**src/rtl/pipe_mem_reg_p.sv**
```systemverilog
// Execute-to-memory pipeline register with stall/bubble control,
// saturating event counters and a sticky control-conflict flag.
module pipe_mem_reg_p #(
    parameter int unsigned DATA_W    = 64,
    parameter int unsigned REG_W     = 4,
    parameter int unsigned ICODE_W   = 4,
    parameter int unsigned STAT_W    = 3,
    parameter int unsigned CNT_W     = 16,
    parameter int unsigned NOP_ICODE = 1,
    parameter int unsigned RNONE     = 15,
    parameter int unsigned BUB_STAT  = 0
) (
    input  logic               clk,
    input  logic               rst,
    input  logic               M_stall,
    input  logic               M_bubble,
    input  logic [ICODE_W-1:0] E_icode,
    input  logic [STAT_W-1:0]  E_stat,
    input  logic               e_cnd,
    input  logic [DATA_W-1:0]  e_valE,
    input  logic [DATA_W-1:0]  e_valA,
    input  logic [REG_W-1:0]   e_dstE,
    input  logic [REG_W-1:0]   E_dstM,
    output logic [ICODE_W-1:0] M_icode,
    output logic [STAT_W-1:0]  M_stat,
    output logic               M_cnd,
    output logic [DATA_W-1:0]  M_valE,
    output logic [DATA_W-1:0]  M_valA,
    output logic [REG_W-1:0]   M_dstE,
    output logic [REG_W-1:0]   M_dstM,
    output logic               M_valid,
    output logic [CNT_W-1:0]   bubble_cnt,
    output logic [CNT_W-1:0]   stall_cnt,
    output logic               ctl_err
);

    localparam logic [ICODE_W-1:0] NOP_I  = ICODE_W'(NOP_ICODE);
    localparam logic [REG_W-1:0]   R_NONE = REG_W'(RNONE);
    localparam logic [STAT_W-1:0]  B_STAT = STAT_W'(BUB_STAT);
    localparam logic [CNT_W-1:0]   CNT_MAX = '1;

    // Pipeline payload: bubble beats stall, stall beats load
    always_ff @(posedge clk or posedge rst) begin
        if (rst) begin
            M_icode <= NOP_I;
            M_stat  <= B_STAT;
            M_cnd   <= 1'b0;
            M_valE  <= '0;
            M_valA  <= '0;
            M_dstE  <= R_NONE;
            M_dstM  <= R_NONE;
            M_valid <= 1'b0;
        end else if (M_bubble) begin
            M_icode <= NOP_I;
            M_stat  <= B_STAT;
            M_cnd   <= 1'b0;
            M_valE  <= '0;
            M_valA  <= '0;
            M_dstE  <= R_NONE;
            M_dstM  <= R_NONE;
            M_valid <= 1'b0;
        end else if (!M_stall) begin
            M_icode <= E_icode;
            M_stat  <= E_stat;
            M_cnd   <= e_cnd;
            M_valE  <= e_valE;
            M_valA  <= e_valA;
            M_dstE  <= e_dstE;
            M_dstM  <= E_dstM;
            M_valid <= 1'b1;
        end
    end

    // Saturating event counters and sticky conflict flag
    always_ff @(posedge clk or posedge rst) begin
        if (rst) begin
            bubble_cnt <= '0;
            stall_cnt  <= '0;
            ctl_err    <= 1'b0;
        end else begin
            if (M_bubble && (bubble_cnt != CNT_MAX))
                bubble_cnt <= bubble_cnt + CNT_W'(1);
            if (M_stall && !M_bubble && (stall_cnt != CNT_MAX))
                stall_cnt <= stall_cnt + CNT_W'(1);
            if (M_stall && M_bubble)
                ctl_err <= 1'b1;
        end
    end

endmodule

```
**config.mk**
```make
export PLATFORM = ihp-sg13g2
export DESIGN_NAME = pipe_mem_reg_p
export DESIGN_NICKNAME = d
export VERILOG_FILES = /design/src/rtl/pipe_mem_reg_p.sv
export SDC_FILE = /design/constraint.sdc
export NUM_CORES = 1
export LEC_CHECK = 0
export ABC_AREA = 1
export BUFFER_PORTS_ARGS = -buffer_cell sg13g2_buf_2
export CAP_MARGIN = 0
export CELL_PAD_IN_SITES_DETAIL_PLACEMENT = 1
export CELL_PAD_IN_SITES_GLOBAL_PLACEMENT = 2
export CORE_MARGIN = 20
export CORE_UTILIZATION = 33
export DETAILED_ROUTE_END_ITERATION = 10
export GPL_ROUTABILITY_DRIVEN = 0
export PLACE_DENSITY = 0.92
export SETUP_SLACK_MARGIN = 0.3
export SYNTH_ARGS = -nofsm -noshare
export SYNTH_HDL_FRONTEND = slang
export SYNTH_SLANG_ARGS = --single-unit
export TNS_END_PERCENT = 10
```
**constraint.sdc**
```tcl
create_clock -name clk -period 9.3 [get_ports clk]
set_input_delay 0 -clock clk [delete_from_list [all_inputs] [get_ports clk]]
set_output_delay 0 -clock clk [all_outputs]
set_load 0.005 [all_outputs]
```
==> results.py, run 1 <==
metrics = {
    "outcome": {
        "status": "complete, but fails checks",
        "violations": "fanout limit",
    },
    "timing": {
        "tightest_slew_ps": 302,
        "rsz0062_at_grt": "no",
        "tns_ps": 0,
        "layout_min_cycle_time_ps": 2160,
        "drv_slew": 0,
        "fmax_mhz": 463,
        "hold_viol_final": 0,
        "drv_fanout": 1,
        "setup_viol": 0,
        "slew_headroom": 0.879,
        "skew_ps": 4.20,
        "period_share": 0.232,
    },
    "yosys": {
        "synthTopCellsByArea": "dfrbpq_1 64%, o21ai_1 10%, nand2_1 8.6%",
        "synth_top_area_frac": 0.638,
        "synth_top_area_cell": "dfrbpq_1",
        "yosysMostFrequentCell": "dfrbpq_1",
        "syn_avg_cell_area_um2": 17.0,
        "ys_seq_area_frac": 0.638,
        "yosysUniqueCellTypes": 20,
        "syn_inst": 803,
        "synth_ff_type": "dfrbpq_1",
        "synth_common_cells": "178 x dfrbpq_1, 163 x inv_1, 162 x nand2_1",
        "synth_nets": 951,
        "syn_area_um2": 13700,
        "ys.warnings.count": 1,
        "synth_seq_cells": 178,
    },
    "routing": {
        "drt_pass1_iterations": 4,
        "drtIter0Drc": 528,
        "detail_route.wl_per_cell_um": 35.0,
        "drc_errors": 0,
        "ant_nets": 0,
        "avgViaCountPerCell": 5.64,
        "drt-total-wl_um": 48400,
        "num_vias": 7805,
    },
    "pwr": {
        "pwr-share-seq": 0.534,
        "combPwrFrac": 0.096,
        "p_per_area_nw_per_um2": 101,
        "swShare": 0.185,
        "pwr-share-clk": 0.370,
        "power_leakage_nw": 1270,
        "p_int_w": 0.00172,
        "ir_drop_mv": 2.58,
        "power_switching_w": 0.000391,
    },
    "finish": {
        "finish.utilization": 0.514,
        "fillCellCount": 2704,
        "stdcell_area_um2": 20900,
        "drive_above_1_share": 0.277,
        "diodes": 0,
        "synthToLayoutAreaGrowth_pct": 53.0,
        "final_nets": 1520,
    },
    "clock_network": {
        "cts.sinks": 178,
        "cts_buffers": 49,
        "cts_resized": 0,
        "clockRootBuffer": "buf_8",
        "postCtsSetupRepairBufs": 0,
        "clk_pin_slew_ps": 30,
        "cts_tree": "built",
        "cts_max_path_buffers": 3,
        "htree_num_levels": 5,
        "cts_hold_buf": 153,
        "insertion_delay_ps": 370,
    },
    "worst_setup_path": {
        "cp-start-kind": "flop",
        "critPathMaxFanout": 8,
        "r2r_end": "stall_cnt[12]",
        "cp.required_ps": 9550,
        "cp_data_arrival_time_ps": 2410,
        "timing.rr.start": "stall_cnt[0]",
        "critical_path_class": "reg -> reg",
        "rr_worst_depth": 10,
        "startpoint": "stall_cnt[0]",
        "worstSetupEndpointType": "flop",
        "reg2reg_slack_ps": 7140,
    },
    "floorplan": {
        "io_pins": 326,
        "row_count": 53,
        "dieArea_um2": 59300,
        "n_tap_cell": 0,
        "core_area_um2": 40700,
        "fp.dieW_um": 243,
        "chipHeight_um": 243,
        "initial_core_util": 0.336,
    },
    "global_route": {
        "grt_overflow": 0,
        "grt_max_degree": 17,
        "grt_usage": 0.107,
        "antenna_found_initial": 0,
        "grt_pass1_vias": 8245,
        "grt_pass1_wl_um": 69300,
    },
    "place": {
        "dp_hpwl_um": 31300,
        "dpl_cell_area_um2": 16800,
        "port_buffers": 325,
    },
    "min_path": {
        "worstHoldPathType": "in -> async",
    },
    "job": {
        "maxCapViolCount": 0,
    },
}
-- registers in the layout (all words and copies together), names as in the netlist --
name,cells
M_valA,64
M_valE,64
M_valid,1
bubble_cnt,16
M_stat,3
ctl_err,1
stall_cnt,16
M_dstE,4
M_dstM,4
M_icode,4
M_cnd,1
-- cell usage in the layout, fill, tap and decap left out, drive strengths merged --
cell type and count:
a21o 2, a21oi 4, buf 454, dfrbpq 178, dlygate4sd3 153, inv 177, nand2 166, nand2b 10
nand3 41, nand4 2, nor2 10, nor2b 5, nor3 6, o21ai 154, xnor2 16, xor2 6
-- worst max path at each step --
stage	endpoint	cells after the start
CTS	stall_cnt[12]	10
floorplan	M_cnd	1
global route	stall_cnt[12]	10
detailed placement	stall_cnt[12]	10
finish	stall_cnt[12]	10
global placement	stall_cnt[10]	10
-- logic make-up after synthesis --
logic type             synth area share
flip-flops                        0.638
AND/OR/NAND/NOR                   0.140
XOR/XNOR                         0.0234
buffers and inverters            0.0914
AO/OA/AOI/OAI                     0.107
-- final cells by class --
class                           instances  area [um2]  share of cell area
Clock buffer                           49        1500              0.0719
Clock inverter                         14        76.2             0.00364
Inverter                              163         887              0.0424
Multi-Input combinational cell        422        3690               0.177
Sequential cell                       178        8720               0.417
Timing Repair Buffer                  558        6030               0.288
-- routing by layer --
layer / up-vias / track usage / routed length [um]
Metal1: 3788 / - / -
Metal2: 3829 / 0.278 / 26400
Metal3: 188 / 0.155 / 20300
Metal4: 0 / 0.00750 / 1680
Metal5: - / 0 / 0
-- through the flow --
step | hold slack (ps) | total power [W] | worst slack (ps) | instances
floorplan | 99.4 | 0.00120 | 6070 | 803
finish | 81.5 | 0.00212 | 7140 | 1384
detailed placement | 171 | 0.00129 | 7170 | 1168
CTS | 45.4 | 0.00211 | 7160 | 1384
global placement | 165 | 0.00129 | 7330 | 1168
global route | 78.9 | 0.00218 | 6890 | 1384
-- critical path: stages, from the launching register on --
cell	delay (ps)
dfrbpq_1	240
nand2_2	90
nor3_2	170
nand4_1	240
nor3_2	210
nand4_1	270
nor3_2	160
nand3_1	280
buf_1	220
nand3_1	90
nand2_1	70
-- power by group through the flow --
stage | registers [W] | logic, W | clock network (W)
5_1_grt | 0.00113 | 0.000221 | 0.000824
4_1_cts | 0.00113 | 0.000198 | 0.000783
3_5_place_dp | 0.00114 | 0.000156 | 0
3_3_place_gp | 0.00113 | 0.000154 | 0
6_report | 0.00113 | 0.000204 | 0.000783
2_1_floorplan | 0.00114 | 0.0000633 | 0
Note: power is estimated with default switching activity, not from simulation.
==> run 2: changes to the inputs <==
Settings changed: CORE_UTILIZATION 33 to 28, PLACE_DENSITY 0.92 to 0.84.
Clock period 9.3 ns to 1.95 ns, I/O delays scaled along.
==> run 2 against run 1 <==
Effect of this change:
- highest routed layer unchanged
- maximum frequency increased by 32%
- clock skew about the same
- global-route usage decreased by 2.0 points
- the run still ends with fanout limit unresolved
==> results.py, run 2 (same netlist as run 1, synthesis figures left out) <==
metrics = {
    "timing": {
        "layout_min_cycle_time_ps": 1640,
        "rsz0062_at_grt": "yes",
        "hold_viol_final": 0,
        "period_share": 0.839,
        "tightest_slew_ps": 335,
        "setup_slack_ps": 314,
        "skew_ps": 4.39,
        "whs_ps": 29.4,
        "fmax_mhz": 611,
        "drv_slew": 0,
        "setup_viol": 0,
        "slew_headroom": 0.866,
        "drv_fanout": 1,
        "tns_ps": 0,
    },
    "floorplan": {
        "n_tap_cell": 0,
        "io_pins": 326,
        "fp.dieW_um": 261,
        "row_count": 57,
        "core_area_um2": 47500,
        "dieArea_um2": 68100,
        "chipHeight_um": 261,
        "initial_core_util": 0.288,
    },
    "finish": {
        "diodes": 0,
        "final_nets": 1561,
        "fillCellCount": 3268,
        "synthToLayoutAreaGrowth_pct": 56.2,
        "layout_common_cells": "336 x buf_2, 175 x inv_1, 173 x dfrbpq_1",
        "drive_above_1_share": 0.289,
        "finish.utilization": 0.449,
        "multi_input_area_um2": 3710,
        "layout.cells.non_filler": 1425,
        "final_common_cell": "buf_2",
        "largestRegisters": "M_valA: 64 flops, M_valE: 64 flops",
        "seq_area_um2": 8730,
    },
    "routing": {
        "drc_errors": 0,
        "ant_nets": 0,
        "drt-total-wl_um": 45700,
        "num_vias": 7626,
        "avgViaCountPerCell": 5.35,
        "drt_pass1_iterations": 4,
        "detail_route.wl_per_cell_um": 32.0,
        "drtIter0Drc": 358,
    },
    "pwr": {
        "p_per_area_nw_per_um2": 473,
        "power_leakage_nw": 1670,
        "combPwrFrac": 0.100,
        "pwr-share-clk": 0.367,
        "p_int_w": 0.00825,
        "power_switching_w": 0.00184,
        "swShare": 0.182,
        "pwr-share-seq": 0.533,
        "ir_drop_mv": 9.82,
    },
    "clock_network": {
        "cts_tree": "built",
        "clk_pin_slew_ps": 30,
        "clockRootBuffer": "buf_8",
        "cts_buffers": 49,
        "cts.sinks": 178,
        "insertion_delay_ps": 370,
        "cts_max_path_buffers": 3,
        "htree_num_levels": 5,
    },
    "global_route": {
        "antenna_found_initial": 0,
        "grt_max_degree": 17,
        "grt_pass1_wl_um": 66800,
        "grt_usage": 0.0865,
        "grt_overflow": 0,
        "grt_pass1_vias": 8380,
    },
    "worst_setup_path": {
        "reg2reg_slack_ps": 310,
        "critical_path_class": "reg -> reg",
        "worstSetupEndpointType": "flop",
        "cp.required_ps": 2200,
        "cp_data_arrival_time_ps": 1880,
        "critPathMaxFanout": 2,
        "cp-start-kind": "flop",
    },
    "place": {
        "dp_hpwl_um": 32100,
        "port_buffers": 325,
        "dp_cells": 1185,
        "preCtsSetupSlack_ps": 5.08,
    },
    "min_path": {
        "worstHoldPathType": "in -> async",
    },
    "outcome": {
        "violations": "fanout limit",
        "status": "complete, but fails checks",
    },
    "job": {
        "maxCapViolCount": 0,
    },
}
-- run 2: what timing repair did --
action / CTS / global route
setup buffers: 14 / 10
setup endpoints to repair: 30 / 31
hold endpoints to repair: 148 / 0
pin swaps: 2 / 7
hold buffers: 153 / 0
gates resized for setup: 5 / 10
-- run 2: critical path: stages, from the launching register on --
cell,delay [ps]
dfrbpq_2,190
nand2_2,60
nor3_2,110
nand4_1,170
buf_1,110
buf_1,70
buf_1,70
buf_1,60
buf_1,60
buf_1,60
buf_1,70
buf_1,70
buf_2,80
o21ai_1,90
nor2b_1,120
nand3_1,90
nand2_1,50
-- run 2: final timing paths --
path                                 from             end  cells after the start
setup / recovery             stall_cnt[0]    stall_cnt[8]                     16
hold / removal                        rst      M_valA[25]                      3
setup reg to reg             stall_cnt[0]    stall_cnt[8]                     16
hold reg to reg            bubble_cnt[12]  bubble_cnt[12]                      1
max in group asynchronous             rst      M_valE[31]                      6
min in group clk               e_valE[14]      M_valE[14]                      4
-- run 2: power groups by stage --
stage | registers [W] | logic (W) | clock network [W]
2_1_floorplan | 0.00540 | 0.000302 | 0
3_3_place_gp | 0.00540 | 0.000769 | 0
4_1_cts | 0.00537 | 0.000970 | 0.00378
5_1_grt | 0.00539 | 0.00111 | 0.00394
3_5_place_dp | 0.00542 | 0.000772 | 0
6_report | 0.00537 | 0.00101 | 0.00371
-- run 2: layout make-up --
type / count / share of cell area
clock buffers: 49 / 0.0705
clock inverters: 14 / 0.00357
inverters: 163 / 0.0419
multi-input cells: 422 / 0.174
flip-flops and latches: 178 / 0.409
repair buffers: 599 / 0.301
-- run 2: routing by layer --
metal | global-route usage | wire (um) | vias up | share of wire
Metal5 | 0 | 0 | - | 0
Metal1 | - | - | 3858 | -
Metal2 | 0.207 | 23200 | 3642 | 0.51
Metal3 | 0.144 | 21400 | 126 | 0.47
Metal4 | 0.00158 | 1060 | 0 | 0.023
-- run 2: metrics by stage --
stage	total power [W]	cell area, um2
floorplan	0.00570	13700
global placement	0.00617	17000
detailed placement	0.00619	17000
CTS	0.0101	21200
global route	0.0104	21300
finish	0.0101	21300
==> run 3: changes to the inputs <==
Settings changed: ABC_AREA 1 to 0, CORE_UTILIZATION 28 to 31, PLACE_DENSITY 0.84 to 0.87.
Clock period 1.95 ns to 1.6 ns, I/O delays scaled along.
==> run 3 against run 2 <==
Effect of this change:
- the flow still finishes with violations (fanout limit)
- worst hold slack got worse by 17 ps
- maximum frequency increased by 33%
- via count increased by 2.9%
- largest power group unchanged
==> results.py, run 3 <==
metrics = {
    "yosys": {
        "synth_xor_area_frac": 0.0124,
        "synth_top_area_frac": 0.623,
        "synth_mux_area_frac": 0.00648,
        "ys_seq_area_frac": 0.623,
        "synth_seq_cells": 178,
        "synth_nets": 944,
        "syn_area_um2": 14000,
        "synthTopCellsByArea": "dfrbpq_1 62%, a21oi_1 10%, nand2b_1 8.9%",
        "syn_inst": 796,
        "synth_top_area_cell": "dfrbpq_1",
        "synth_comb_area_leader": "simple AND/OR/NAND/NOR gates",
        "yosysUniqueCellTypes": 25,
        "syn_avg_cell_area_um2": 17.6,
        "yosysMostFrequentCell": "dfrbpq_1",
        "synth_common_cells": "178 x dfrbpq_1, 160 x a21oi_1, 145 x nand2_1",
        "synth_compound_area_frac": 0.108,
        "synth_ff_type": "dfrbpq_1",
        "synthSimpleGateAreaFrac": 0.211,
        "ys.warnings.count": 1,
    },
    "finish": {
        "layout_common_cells": "329 x buf_2, 178 x dfrbpq_1, 160 x a21oi_1",
        "largestRegisters": "M_valA: 64 flops, M_valE: 64 flops",
        "final_common_cell": "buf_2",
        "fillCellCount": 2938,
        "drive_above_1_share": 0.277,
        "synthToLayoutAreaGrowth_pct": 52.3,
        "diodes": 0,
        "finish.utilization": 0.483,
        "final_nets": 1519,
    },
    "clock_network": {
        "insertion_delay_ps": 370,
        "cts_max_path_buffers": 3,
        "clk_pin_slew_ps": 30,
        "cts_tree": "built",
        "clockRootBuffer": "buf_8",
        "cts.sinks": 178,
        "cts_buffers": 49,
        "htree_num_levels": 5,
    },
    "floorplan": {
        "dieArea_um2": 63800,
        "row_count": 55,
        "fp.dieW_um": 253,
        "chipHeight_um": 253,
        "initial_core_util": 0.317,
        "io_pins": 326,
        "n_tap_cell": 0,
        "core_area_um2": 44100,
    },
    "job": {
        "maxCapViolCount": 0,
    },
    "timing": {
        "tns_ps": 0,
        "fmax_mhz": 811,
        "drv_fanout": 1,
        "rsz0062_at_grt": "yes",
        "period_share": 0.771,
        "slew_headroom": 0.874,
        "layout_min_cycle_time_ps": 1230,
        "drv_slew": 0,
        "setup_slack_ps": 367,
        "skew_ps": 3.12,
        "hold_viol_final": 0,
        "tightest_slew_ps": 317,
        "setup_viol": 0,
    },
    "pwr": {
        "power_w": 0.0125,
        "power_leakage_nw": 1470,
        "ir_drop_mv": 7.01,
        "p_per_area_nw_per_um2": 584,
    },
    "outcome": {
        "status": "complete, but fails checks",
        "violations": "fanout limit",
    },
    "place": {
        "preCtsSetupSlack_ps": 358,
        "dp_hpwl_um": 31000,
        "port_buffers": 325,
    },
    "global_route": {
        "grt_usage": 0.0932,
        "grt_pass1_vias": 8396,
        "grt_max_degree": 17,
        "grt_pass1_wl_um": 67700,
        "antenna_found_initial": 0,
        "grt_overflow": 0,
    },
    "worst_setup_path": {
        "critical_path_class": "reg -> reg",
        "cp_data_arrival_time_ps": 1470,
        "cp.required_ps": 1840,
        "cp-start-kind": "flop",
        "critPathMaxFanout": 7,
        "worstSetupEndpointType": "flop",
    },
    "routing": {
        "num_vias": 7847,
        "avgViaCountPerCell": 5.67,
        "ant_nets": 0,
        "detail_route.wl_per_cell_um": 32.9,
        "drc_errors": 0,
        "drt_pass1_iterations": 5,
        "drt-total-wl_um": 45500,
        "drtIter0Drc": 414,
    },
    "min_path": {
        "worstHoldPathType": "in -> reg",
    },
}
run 3: power breakdown:
part | total, W | internal [W] | switching (W)
combinational | 0.00128 | 0.000695 | 0.000581
sequential | 0.00666 | 0.00645 | 0.000218
clock | 0.00452 | 0.00299 | 0.00153
run 3: stage by stage:
stage / cells / hold WS [ps] / area [um2]
floorplan: 796 / 115 / 14000
CTS: 1382 / 4.86 / 21300
global route: 1383 / 24.1 / 21300
finish: 1383 / 12.0 / 21300
global placement: 1171 / 180 / 17300
detailed placement: 1171 / 186 / 17300
run 3: routing by layer:
metal | vias up | track usage | routed length [um]
Metal5 | - | 0 | 0
Metal3 | 136 | 0.131 | 18200
Metal4 | 0 | 0.00413 | 1360
Metal1 | 3894 | - | -
Metal2 | 3817 | 0.251 | 26000
run 3: cell families (layout without fill, tap and decap cells):
logic type	Yosys count	in the layout
flops	178	178
buf+inv	79	666
simple gates	356	356
mux	5	5
compound gates	166	166
xor+xnor	12	12
run 3: layout make-up:
| type | count | area, um2 | area share |
|---|---|---|---|
| clock buffer | 49 | 1500 | 0.0705 |
| sequential | 178 | 8720 | 0.409 |
| inverter | 23 | 131 | 0.00613 |
| clock inverter | 14 | 76.2 | 0.00357 |
| multi-input combinational | 539 | 4730 | 0.222 |
| timing repair buffer | 580 | 6160 | 0.289 |
run 3: what timing repair did:
action | 4_1_cts | 5_1_grt
endpoints found under the setup margin | 0 | 10
hold buffers | 148 | 0
hold endpoints to repair | 148 | 0
gates resized for setup | 0 | 0
setup buffers | 0 | 1
run 3: critical path: stages, from the launching register on:
cell and delay [ps]:
dfrbpq_1 220, nand4_1 210, nor4_2 340, nand3_1 210, o21ai_1 120
run 3: path summary, 6_finish.rpt:
check                             start            to  slack (ps)  depth (start not counted)
max                        stall_cnt[6]  stall_cnt[1]         370                          4
min                             M_stall    M_valE[35]          10                          4
max reg2reg                stall_cnt[6]  stall_cnt[1]         370                          4
min reg2reg                     ctl_err       ctl_err         280                          1
max in group asynchronous           rst    M_valA[41]        1120                          4
min in group asynchronous           rst    M_valA[16]          60                          3
